===== src/rtl/mult_div_seq.sv =====
// Sequential signed multiply (radix-2 Booth) / divide (restoring + sign fixup) engine for Hi/Lo.
// Optional feature: define MULTDIV_DIVZERO_EN for early divide-by-zero termination with div_zero.
module mult_div_seq #(
  parameter int unsigned WIDTH = 32
) (
  input  logic             clk,
  input  logic             reset,
  input  logic             start,
  input  logic             op,
  input  logic [WIDTH-1:0] a_in,
  input  logic [WIDTH-1:0] b_in,
  output logic [WIDTH-1:0] hi_out,
  output logic [WIDTH-1:0] lo_out,
  output logic             busy,
  output logic             done,
  output logic             div_zero
);

  localparam int unsigned CntW = $clog2(WIDTH + 1);

  typedef enum logic [2:0] {StIdle, StMult, StDiv, StFixup, StDone} stateE;

  stateE            state;
  logic [CntW-1:0]  cnt;
  logic [WIDTH:0]   accP;    // Booth P / division remainder
  logic [WIDTH-1:0] regQ;    // Booth multiplier / division quotient
  logic             qMinus;
  logic [WIDTH:0]   regM;    // sign-extended multiplicand or zero-extended |divisor|
  logic             aNeg;
  logic             bNeg;

  logic [WIDTH-1:0] absA;
  logic [WIDTH-1:0] absB;
  logic [WIDTH:0]   boothSum;
  logic [WIDTH:0]   divShift;
  logic             divGe;
  logic [WIDTH:0]   divRem;
  logic [WIDTH-1:0] fixQ;
  logic [WIDTH-1:0] fixR;

  always_comb begin
    absA = a_in[WIDTH-1] ? -a_in : a_in;
    absB = b_in[WIDTH-1] ? -b_in : b_in;

    boothSum = accP;
    case ({regQ[0], qMinus})
      2'b10:   boothSum = accP - regM;
      2'b01:   boothSum = accP + regM;
      default: boothSum = accP;
    endcase

    divShift = {accP[WIDTH-1:0], regQ[WIDTH-1]};
    divGe    = (divShift >= regM);
    divRem   = divGe ? (divShift - regM) : divShift;

    // Truncating semantics: quotient sign from sign(a)^sign(b), remainder follows the dividend.
    fixQ = (aNeg ^ bNeg) ? -regQ : regQ;
    fixR = aNeg ? -accP[WIDTH-1:0] : accP[WIDTH-1:0];
  end

`ifdef MULTDIV_DIVZERO_EN
  logic dzFlag;
`endif

  always_ff @(posedge clk or posedge reset) begin
    if (reset) begin
      state  <= StIdle;
      cnt    <= '0;
      accP   <= '0;
      regQ   <= '0;
      qMinus <= 1'b0;
      regM   <= '0;
      aNeg   <= 1'b0;
      bNeg   <= 1'b0;
      hi_out <= '0;
      lo_out <= '0;
      busy   <= 1'b0;
      done   <= 1'b0;
`ifdef MULTDIV_DIVZERO_EN
      dzFlag   <= 1'b0;
      div_zero <= 1'b0;
`endif
    end else begin
      done <= 1'b0;
`ifdef MULTDIV_DIVZERO_EN
      div_zero <= 1'b0;
`endif
      case (state)
        StIdle: begin
          if (start) begin
            busy   <= 1'b1;
            cnt    <= CntW'(WIDTH);
            aNeg   <= a_in[WIDTH-1];
            bNeg   <= b_in[WIDTH-1];
            accP   <= '0;
            qMinus <= 1'b0;
            if (!op) begin
              regQ  <= b_in;
              regM  <= {a_in[WIDTH-1], a_in};
              state <= StMult;
            end else begin
              regQ <= absA;
              regM <= {1'b0, absB};
`ifdef MULTDIV_DIVZERO_EN
              if (b_in == '0) begin
                dzFlag <= 1'b1;
                state  <= StDone;
              end else begin
                state <= StDiv;
              end
`else
              state <= StDiv;
`endif
            end
          end
        end

        StMult: begin
          // Arithmetic right shift of {P, Q, q-1} after the add/subtract.
          accP   <= {boothSum[WIDTH], boothSum[WIDTH:1]};
          regQ   <= {boothSum[0], regQ[WIDTH-1:1]};
          qMinus <= regQ[0];
          cnt    <= cnt - 1'b1;
          if (cnt == CntW'(1)) state <= StDone;
        end

        StDiv: begin
          accP <= divRem;
          regQ <= {regQ[WIDTH-2:0], divGe};
          cnt  <= cnt - 1'b1;
          if (cnt == CntW'(1)) state <= StFixup;
        end

        StFixup: begin
          regQ  <= fixQ;
          accP  <= {1'b0, fixR};
          state <= StDone;
        end

        StDone: begin
          busy  <= 1'b0;
          done  <= 1'b1;
          state <= StIdle;
`ifdef MULTDIV_DIVZERO_EN
          div_zero <= dzFlag;
          dzFlag   <= 1'b0;
          if (!dzFlag) begin
            hi_out <= accP[WIDTH-1:0];
            lo_out <= regQ;
          end
`else
          hi_out <= accP[WIDTH-1:0];
          lo_out <= regQ;
`endif
        end

        default: state <= StIdle;
      endcase
    end
  end

`ifndef MULTDIV_DIVZERO_EN
  assign div_zero = 1'b0;
`endif

endmodule


===== config.mk =====
export PLATFORM = ihp-sg13g2
export DESIGN_NAME = mult_div_seq
export DESIGN_NICKNAME = d
export VERILOG_FILES = /design/src/rtl/mult_div_seq.sv
export SDC_FILE = /design/constraint.sdc
export NUM_CORES = 1
export LEC_CHECK = 0
export BUFFER_PORTS_ARGS = -buffer_cell sg13g2_buf_4
export CAP_MARGIN = 0
export CORE_MARGIN = 20
export CORE_UTILIZATION = 50
export DETAILED_ROUTE_END_ITERATION = 6
export PLACE_DENSITY = 0.66
export SYNTH_ARGS = -nofsm -noshare
export SYNTH_HDL_FRONTEND = slang
export SYNTH_SLANG_ARGS = --single-unit

===== constraint.sdc =====
create_clock -name clk -period 3.8 [get_ports clk]
set_input_delay 0 -clock clk [delete_from_list [all_inputs] [get_ports clk]]
set_output_delay 0 -clock clk [all_outputs]
set_load 0.01 [all_outputs]

==> results of run 1 <==
## worst reg2reg max path: cells and delay by family, from the launching register on
| kind | cells | stage delay, ps |
|---|---|---|
| buffers and inverters | 33 | 2590 |
| AOI/OAI and AO/OA | 4 | 400 |
| and+or+nand+nor | 3 | 300 |
| DFF | 1 | 200 |
| xor gates and xnor gates | 2 | 200 |
## registers in the layout, indices dropped and copies added, names as in the netlist, 3 cells and up
register and count:
cnt 6, regM 33, lo_out 32, state 3
hi_out 32, regQ 32, accP 33
## per-layer routing
| layer | routed length, um | track usage, % |
|---|---|---|
| Metal3 | 30600 | 17.5 |
| Metal4 | 4540 | 0.525 |
| Metal2 | 35700 | 28.2 |
| Metal5 | 31 | 0 |
## report_power, final
part	total, mW	switching, mW	internal, mW
clock network	1.92	0.657	1.26
logic	7.20	4.11	3.09
registers	4.22	0.550	3.67
## worst max-delay path by stage
| stage | slack [ps] | to | cells after the start |
|---|---|---|---|
| floorplan | 580 | accP[31] | 27 |
| global placement | -140 | accP[12] | 24 |
| detailed placement | -220 | accP[10] | 24 |
| CTS | 20 | accP[20] | 24 |
| global route | -250 | accP[13] | 41 |
| finish | -20 | accP[13] | 42 |
## cell type report
cell class	instances	area (um2)	share of cell area [%]
Clock inverter	16	87.1	0.258
Clock buffer	49	1500	4.45
Sequential cell	176	8630	25.5
Tie cell	1	7.26	0.0215
Timing Repair Buffer	524	5590	16.5
Inverter	90	499	1.48
Multi-Input combinational cell	1699	17500	51.7
## synthesized netlist by cell type, types with 2 or more instances
cell type / n / area (um2)
or3_1: 23 / 292
dfrbpq_1: 176 / 8620
and3_1: 11 / 140
buf_8: 10 / 236
nor4_1: 13 / 142
nand2_2: 3 / 32.7
a22oi_1: 86 / 933
buf_2: 37 / 336
nand3b_1: 16 / 203
xnor2_1: 146 / 2120
buf_16: 2 / 90.7
nor2_1: 218 / 1580
o21ai_1: 317 / 2880
nand2b_1: 57 / 517
or2_1: 15 / 136
nor3_2: 19 / 310
nor4_2: 12 / 261
and2_1: 33 / 299
nor2b_1: 39 / 354
nand2b_2: 5 / 72.6
a21oi_2: 4 / 58.1
nand2_1: 205 / 1490
buf_1: 227 / 1650
a221oi_1: 49 / 711
nand4_1: 17 / 185
mux2_1: 49 / 889
inv_1: 87 / 474
nand3_1: 46 / 417
inv_2: 3 / 21.8
a21oi_1: 131 / 1190
xor2_1: 62 / 900
buf_4: 22 / 319
a21o_1: 41 / 521
nor3_1: 75 / 680
or4_1: 6 / 87.1
## cell families (layout without fill, tap and decap cells)
| logic type | Yosys count | count (layout) |
|---|---|---|
| buf+inv | 388 | 679 |
| mux | 49 | 49 |
| flops | 176 | 176 |
| simple gates | 814 | 814 |
| xor+xnor | 208 | 208 |
| compound gates | 628 | 628 |
| other cells | 1 | 1 |
## stage by stage
stage	setup TNS [ps]	setup slack (ps)
finish	-18.6	-18.6
global route	-3750	-253
CTS	0	24.6
detailed placement	-4180	-217
global placement	-2310	-139
floorplan	0	582
## what timing repair did
item                                    in CTS  in global routing
hold buffers                                80                  0
setup buffers                                6                 66
endpoints found under the setup margin      32                 36
pin swaps                                    5                 35
hold endpoints to repair                    55                  0
gates resized for setup                      2                 29
==> metrics, run 1 <==
outcome finished with violations; failing checks fanout limit, setup timing; setup ws final -18.6 ps; Tap Cells 0; worst flop-to-flop path endpoint accP[13]; worst hold path startpoint b_in[18]; ys flop type dfrbpq_1; latest clock arrival within the worst-skew pair 380 ps; row cnt 63; Initial DRT Pass Iterations 7; CP max-delay cell dfrbpq_1; mapped cell area 29200 um2; Mapped Cells 2264; final net count 2609; worst path bufs/invs 33; diode count 0; largest family of logic cells by synthesized area simple AND/OR/NAND/NOR gates; Final Instance Area 33800 um2; final setup violation count 1; Clk pin slew, worst setup/hold paths 30 ps; leak pwr 1680 nW; initial cell density of the core 50.8%; commonest non-fill, non-tap cell in the layout o21ai_1; Area Growth Syn to Fin 15.9%; Register-to-Register Path Depth 42; TritonCTS clock tree done; critical path's most frequent cell buf_1; first-pass GRT wire length 108 mm; commonest non-fill, non-tap cells in the layout o21ai_1, buf_1, nor2_1, nand2_1, dfrbpq_1; Post-Layout Cell Count 2555; peak supply drop 9440 uV; I/O pins 135; CP Launch Point regM[2]; simple-gate share of the synthesized area 24.7%; Compound-Gate Fraction of Synth Area 21.6%; GRT overflow 0; final WL 70.9 mm; Routed Antenna Nets 0; H-tree depth 5; Synth cell types 37; CTS root buf buf_8; largest net degree at the start of global routing 17; share of layout cells above drive strength 1 10.5%; # clock sinks 176; vias in the first global route 15800; global-route usage over all layers 11.3%; DR vias 16800; hold endpoint regM[18]; Crit Reg-Reg Startpoint regM[2]; hold_ws 38.7 ps; Rel. slew slack 76.0%; Fillers 3149; final core occ 58.9%; Die Y 282 um; Seq/Total Area, Yosys 29.6%; syn_nets 2332; hpwl dp 54.4 mm; Die Footprint 79300 um2; core area 57400 um2; reg-to-reg setup timing slack -20 ps; crit path kind flip-flop to flip-flop; DRC violations left 0; final total power 13.3 mW; RePlAce Congestion 0.530; max-cap check violation count 0; wire length per cell 27.7 um; CP max stage delay 200 ps; Fmax 0.262 GHz; final hold viol count 0; RSZ-0062 raised after global routing true; total CTS buffers 49; Final Cycle Share 100%; Max Slew Vio Count 0; actual slew at the worst max-slew pin 601 ps; Final Skew 8.94 ps; Horiz. Die Dim 282 um; Hold Crit Depth 5; worst path required time 4040 ps; Mapped Avg Cell Area 12.9 um2; Seq cells post-synth 176; Crit path arrival time 4060 ps; initial antenna violation count 0; DRT iter0 DRCs 1320; Pwr Density 395 nW/um2; port buffer count 133; DR vias/cell 6.58; startpoint types flip-flop; Tightest Hold Check Type input pin to flip-flop; XOR/XNOR share of the synthesized area 10.4%; Placed Cells 2339; min Tclk post-route 3820 ps; cell area after placement 30200 um2; multiplexer area fraction after synthesis 3.05%; Syn. warnings 1; max-fanout violation count 1; CP endpoint kind flip-flop; crit-path max FO 6; Max Buffers Root-to-Sink 3; Top delay family on crit path buffers and inverters
Note: power is estimated with default switching activity, not from simulation.
==> run 2: changes to the inputs <==
--- a/config.mk
+++ b/config.mk
@@ -8,9 +8,9 @@
 export BUFFER_PORTS_ARGS = -buffer_cell sg13g2_buf_4
 export CAP_MARGIN = 0
 export CORE_MARGIN = 20
-export CORE_UTILIZATION = 50
+export CORE_UTILIZATION = 55
 export DETAILED_ROUTE_END_ITERATION = 6
-export PLACE_DENSITY = 0.66
+export PLACE_DENSITY = 0.71
 export SYNTH_ARGS = -nofsm -noshare
 export SYNTH_HDL_FRONTEND = slang
 export SYNTH_SLANG_ARGS = --single-unit
==> run 2 against run 1 <==
  * The flow finishes with violations (fanout limit)
  * Clock skew grew 1.3 ps
  * Sequential cell count unchanged
  * Sequential power about the same
  * Non-clock buffer count shrank 9
  * Die area fell by 7.8%
  * Final area barely moved
  * Combinational power about the same
  * Global-route usage rose by 1.2 points
  * Register-to-register slack improved by 130 ps
  * Clock power about the same
  * Critical path depth decreased by 17
  * Critical path type unchanged
  * Critical endpoint is now accP[31]
  * Largest power group unchanged
  * Highest routed layer unchanged
==> metrics, run 2 (synthesis results as in run 1) <==
Max Buffers Root-to-Sink 3 (unchanged); worst path bufs/invs 4 (-88%); # clock sinks 176 (unchanged); GR Layer Usage Metal2 31.8% (+3.6 points); GR Util Metal4 0.558% (+0.033 points); final setup violation count 0 (-1); peak supply drop 11300 uV (+19%); Flop pwr share 31.5% (about the same); hold_ws 12.4 ps (-26.3 ps); initial cell density of the core 55.9% (+5.1 points); Regs by FF count accP: 33 flops, regM: 33 flops; Rel. slew slack 65.9% (-10 points); TritonCTS clock tree done; crit path kind flip-flop to flip-flop; DRT iter0 DRCs 1387 (+5.1%); CTS root buf buf_8; Final Skew 10.3 ps (+1.33 ps); RePlAce Congestion 0.536 (+1.2%); Die Footprint 73000 um2 (-7.8%); critical path's most frequent cell o21ai_1; share of layout cells above drive strength 1 10.7% (+0.27 points); Die Y 270 um (-4.0%); Routed Antenna Nets 0 (unchanged); Int Pwr 8.02 mW (about the same); Clk pin slew, worst setup/hold paths 30 ps (about the same); Tap Cells 0 (unchanged); Placed Cells 2351 (+0.51%); commonest non-fill, non-tap cell in the layout o21ai_1; final WL 70.9 mm (about the same); hpwl dp 54.0 mm (-0.76%); largest net degree at the start of global routing 17 (unchanged); leak pwr 1370 nW (-19%); first-pass GRT wire length 108 mm (+0.51%); Horiz. Die Dim 270 um (-4.0%); Total Neg Setup Slack 0 ps (+18.6 ps); row cnt 60 (-4.8%); CP endpoint kind flip-flop; worst path required time 4040 ps (about the same); combinational share of power 54.0% (about the same); Pwr Density 396 nW/um2 (+0.32%); min Tclk post-route 3690 ps (-127 ps); max-cap check violation count 0 (unchanged); outcome finished with violations; global-route usage over all layers 12.4% (+1.2 points); commonest non-fill, non-tap cells in the layout o21ai_1, buf_1, nor2_1, nand2_1, dfrbpq_1; CP max-delay cell dfrbpq_2; Initial DRT Pass Iterations 5 (-2); I/O pins 135 (unchanged); port buffer count 133 (unchanged); clock power share 14.5% (about the same); total CTS buffers 49 (unchanged); Max Slew Vio Count 0 (unchanged); DRC violations left 0 (unchanged); vias in the first global route 15900 (+0.95%); Fillers 2713 (-14%); GR peak layer Metal2; max-fanout violation count 1 (unchanged); DR vias 17100 (+1.7%); Final Cycle Share 97.2% (-3.3 points); GRT overflow 0 (unchanged); final hold viol count 0 (unchanged); Net Sw Frac 40.0% (+0.15 points); Sw Pwr 5.35 mW (+0.62%); crit-path max FO 7 (+1); diode count 0 (unchanged); latest clock arrival within the worst-skew pair 380 ps (about the same); startpoint types flip-flop; Post-Layout Cell Count 2546 (-0.35%); RSZ-0062 raised after global routing true; wire length per cell 27.8 um (+0.42%); Top delay family on crit path simple AND/OR/NAND/NOR gates; final net count 2600 (-0.34%); core area 52100 um2 (-9.1%); actual slew at the worst max-slew pin 856 ps (+255 ps); H-tree depth 5 (unchanged); Area Growth Syn to Fin 15.8% (about the same); Crit path arrival time 3930 ps (-130 ps); Metal3 Track Usage GR 18.8% (+1.3 points); Tightest Hold Check Type input pin to flip-flop; initial antenna violation count 0 (unchanged); DR vias/cell 6.71 (+2.1%); CP max stage delay 220 ps (+20 ps); failing checks fanout limit; Fmax 0.271 GHz (+3.4%)
-- run 2: cell types whose count changed in the layout (fill, tap and decap cells not counted), sizes merged --
| cell | before | now |
|---|---|---|
| buf | 493 | 484 |
-- run 2: timing repair --
item,CTS,global route
hold buffers,80,0
setup buffers,5,45
hold endpoints to repair,53,0
resized for setup,0,36
endpoints found under the setup margin,32,37
cloned,0,0
pin swaps,2,44
-- run 2: final timing paths --
| check | startpoint | end | slack (ps) | depth (start not counted) |
|---|---|---|---|---|
| worst max-delay path | regM[1] | accP[31] | 110 | 25 |
| worst min-delay path | b_in[18] | regM[18] | 10 | 5 |
| worst max register to register | regM[1] | accP[31] | 110 | 25 |
| worst min register to register | hi_out[21] | hi_out[21] | 280 | 2 |
| max in group asynchronous | reset | regM[11] | 2610 | 7 |
| min in group asynchronous | reset | busy | 70 | 2 |
-- run 2: per-layer routing --
layer / wire, um / vias up
Metal5: 72 / -
Metal4: 5360 / 12
Metal3: 30400 / 819
Metal2: 35100 / 7916
Metal1: - / 8347
-- run 2: power by group through the flow --
stage / clock network, mW / registers [mW] / logic (mW)
after global routing: 2.03 / 4.30 / 7.90
after detailed placement: 0 / 4.23 / 6.71
after floorplan: 0 / 3.89 / 5.51
final: 1.94 / 4.22 / 7.22
after global placement: 0 / 4.21 / 6.55
after CTS: 1.94 / 4.21 / 6.86
-- run 2: worst register-to-register path: cells and delay by family (launching register included) --
kind / cells / stage delay (ps)
and+or+nand+nor: 10 / 1280
AOI/OAI and AO/OA: 9 / 1200
buffers and inverters: 4 / 450
DFF: 1 / 220
xor gates and xnor gates: 1 / 220
muxes: 1 / 200
-- run 2: layout make-up --
type                            count  area, um2  share of cell area, %
Clock inverter                     16       87.1                  0.258
Sequential cell                   176       8630                   25.6
Tie cell                            1       7.26                 0.0215
Inverter                           90        501                   1.48
Timing Repair Buffer              515       5550                   16.4
Multi-Input combinational cell   1699      17500                   51.8
Clock buffer                       49       1500                   4.45
-- run 2: through the flow --
| stage | total power, mW | setup slack (ps) | utilization, % | area [um2] |
|---|---|---|---|---|
| finish | 13.4 | 108 | 64.8 | 33800 |
| global route | 14.2 | -93.5 | 64.8 | 33800 |
| CTS | 13.0 | 23.4 | 63.8 | 33300 |
| detailed placement | 10.9 | -208 | 58.1 | 30300 |
| global placement | 10.8 | -77.4 | 58.1 | 30300 |
| floorplan | 9.41 | 582 | - | 29200 |
==> run 3: changes to the inputs <==
==> constraint.sdc (replaced) <==
create_clock -name clk -period 3.45 [get_ports clk]
set_input_delay 0 -clock clk [delete_from_list [all_inputs] [get_ports clk]]
set_output_delay 0 -clock clk [all_outputs]
set_load 0.01 [all_outputs]
==> run 3 against run 2 <==
  * Sequential share of layout area decreased by 0.70 points
  * Sequential power increased by 9.7%
  * Routed wire length increased by 1.9%
  * Register-to-register slack got worse by 120 ps
  * The flow finishes with violations (fanout limit, setup timing)
  * Core utilization increased by 1.8 points
  * Hold slack improved by 28 ps
  * Die area unchanged
==> metrics, run 3 (synthesis results as in run 1) <==
outcome finished with violations; failing checks fanout limit, setup timing; commonest non-fill, non-tap cell in the layout buf_1; Max Buffers Root-to-Sink 3 (unchanged); Total Neg Setup Slack -18.4 ps (-18.4 ps); TritonCTS clock tree done; min Tclk post-route 3460 ps (-232 ps); # clock sinks 176 (unchanged); Max Slew Vio Count 0 (unchanged); final net count 2691 (+3.5%); final WL 72.2 mm (+1.9%); Rel. slew slack 65.0% (-0.84 points); cell area after placement 30600 um2 (+1.1%); I/O pins 135 (unchanged); vias in the first global route 16300 (+2.3%); CP Launch Point regM[0]; Final Instance Area 34700 um2 (+2.8%); diode count 0 (unchanged); max-fanout violation count 1 (unchanged); DR vias 17500 (+2.5%); crit path kind flip-flop to flip-flop; Clk pin slew, worst setup/hold paths 30 ps (about the same); RSZ-0062 raised after global routing true; final core occ 66.6% (+1.8 points); Area Growth Syn to Fin 19.0%; final total power 15.2 mW (+14%); Crit path arrival time 3710 ps (-220 ps); leak pwr 1330 nW (-3.1%); row cnt 60 (unchanged); Horiz. Die Dim 270 um (unchanged); setup ws final -9.71 ps (-118 ps); H-tree depth 5 (unchanged); final setup violation count 2 (+2); DR vias/cell 6.64 (-1.0%); commonest non-fill, non-tap cells in the layout buf_1, o21ai_1, nand2_1, nor2_1, dfrbpq_1; first-pass GRT wire length 109 mm (+0.52%); CTS root buf buf_8; wire length per cell 27.4 um (-1.6%); startpoint types flip-flop; Metal2 WL 35.5 mm (+1.2%); share of layout cells above drive strength 1 11.8% (+1.1 points); hold_ws 40.3 ps (+27.9 ps); CP endpoint kind flip-flop; final hold viol count 0 (unchanged); DR WL Metal3 30.7 mm (+0.92%); actual slew at the worst max-slew pin 877 ps (+21.1 ps); worst flop-to-flop path endpoint accP[32]; global-route usage over all layers 12.4% (about the same); Fmax 0.289 GHz (+6.7%); core area 52100 um2 (unchanged); Final Skew 9.46 ps (-0.816 ps); Regs by FF count accP: 33 flops, regM: 33 flops; largest net degree at the start of global routing 17 (unchanged); crit-path max FO 4 (-3); hpwl dp 54.0 mm (-0.10%); Die Footprint 73000 um2 (unchanged); Register-to-Register Path Depth 23 (-8.0%); Routed Antenna Nets 0 (unchanged); Tap Cells 0 (unchanged); wire length on Metal4 5.97 mm (+11%); port buffer count 133 (unchanged); worst path required time 3700 ps (-340 ps); Final Cycle Share 100% (+3.1 points); DRT iter0 DRCs 1482 (+6.8%); Crit Reg-Reg Startpoint regM[0]; Initial DRT Pass Iterations 5 (unchanged); DRC violations left 0 (unchanged); Die Y 270 um (unchanged); Critical Path End accP[32]; max layer used Metal5; GRT overflow 0 (unchanged); max-cap check violation count 0 (unchanged); RePlAce Congestion 0.543 (+1.3%); Tightest Hold Check Type input pin to asynchronous set/reset pin; Pwr Density 438 nW/um2 (+11%); peak supply drop 9680 uV (-14%); total CTS buffers 49 (unchanged); latest clock arrival within the worst-skew pair 380 ps (about the same); initial antenna violation count 0 (unchanged); reg-to-reg setup timing slack -10 ps (-120 ps); initial cell density of the core 55.9% (unchanged)
run 3: cell types whose count changed in the layout (fill, tap and decap cells not counted), sizes merged:
cell / delta
dlygate4sd3: +1
buf: +90
run 3: how the worst min path moves through the flow:
stage,start,end,slack (ps),cells past startpoint
final,reset,regQ[24],40,2
after global routing,b_in[18],regQ[18],30,5
after CTS,b_in[14],regQ[14],0.5,5
after detailed placement,done,done,230,1
after global placement,done,done,230,1
after floorplan,a_in[15],regM[15],140,2
run 3: metrics by stage:
step	cells	setup WS, ps
6_report	2637	-9.71
5_1_grt	2637	-255
4_1_cts	2551	4.51
3_5_place_dp	2387	-70.9
3_3_place_gp	2387	-8.58
2_1_floorplan	2264	232
run 3: metal layers:
metal | up-vias | track usage, %
Metal1 | 8518 | -
Metal2 | 8032 | 31.3
Metal3 | 956 | 19.0
Metal4 | 14 | 0.866
Metal5 | - | 0
run 3: power by group:
group          internal, mW  total [mW]  switching (mW)
Sequential             4.03        4.63           0.597
Clock                  1.39        2.14           0.747
Combinational          3.71        8.45            4.73
Total                  9.14        15.2            6.08
run 3: repair_timing:
action | in CTS | in global routing
hold buffers | 81 | 0
setup endpoints to repair | 32 | 42
setup buffers | 18 | 87
endpoints found under the hold margin | 55 | 0
gates resized for setup | 6 | 71
pin swaps | 14 | 84
run 3: area by class of cell:
| cell class | instances | area [um2] |
|---|---|---|
| Multi-Input combinational cell | 1699 | 17600 |
| Fill cell | 2641 | 17400 |
| Clock buffer | 49 | 1500 |
| Clock inverter | 16 | 87.1 |
| Sequential cell | 176 | 8630 |
| Tie cell | 1 | 7.26 |
| Timing Repair Buffer | 606 | 6360 |
| Inverter | 90 | 495 |
run 3: critical path: stages (launching register included):
cell      delay (ps)
dfrbpq_2         200
buf_1            100
nor3_2           170
and2_2           170
a21oi_1          120
xnor2_1          200
a21oi_2          110
and2_1            90
a221oi_1         210
nand3_1          120
nand4_1           90
a22oi_1          110
nand3b_1         190
a221oi_1         180
a22oi_1          160
nand4_1           80
nand4_1          190
nor2_1           120
o21ai_1           80
a221oi_1         170
xor2_1           180
buf_1            110
a21o_1           100
nand3_1           70
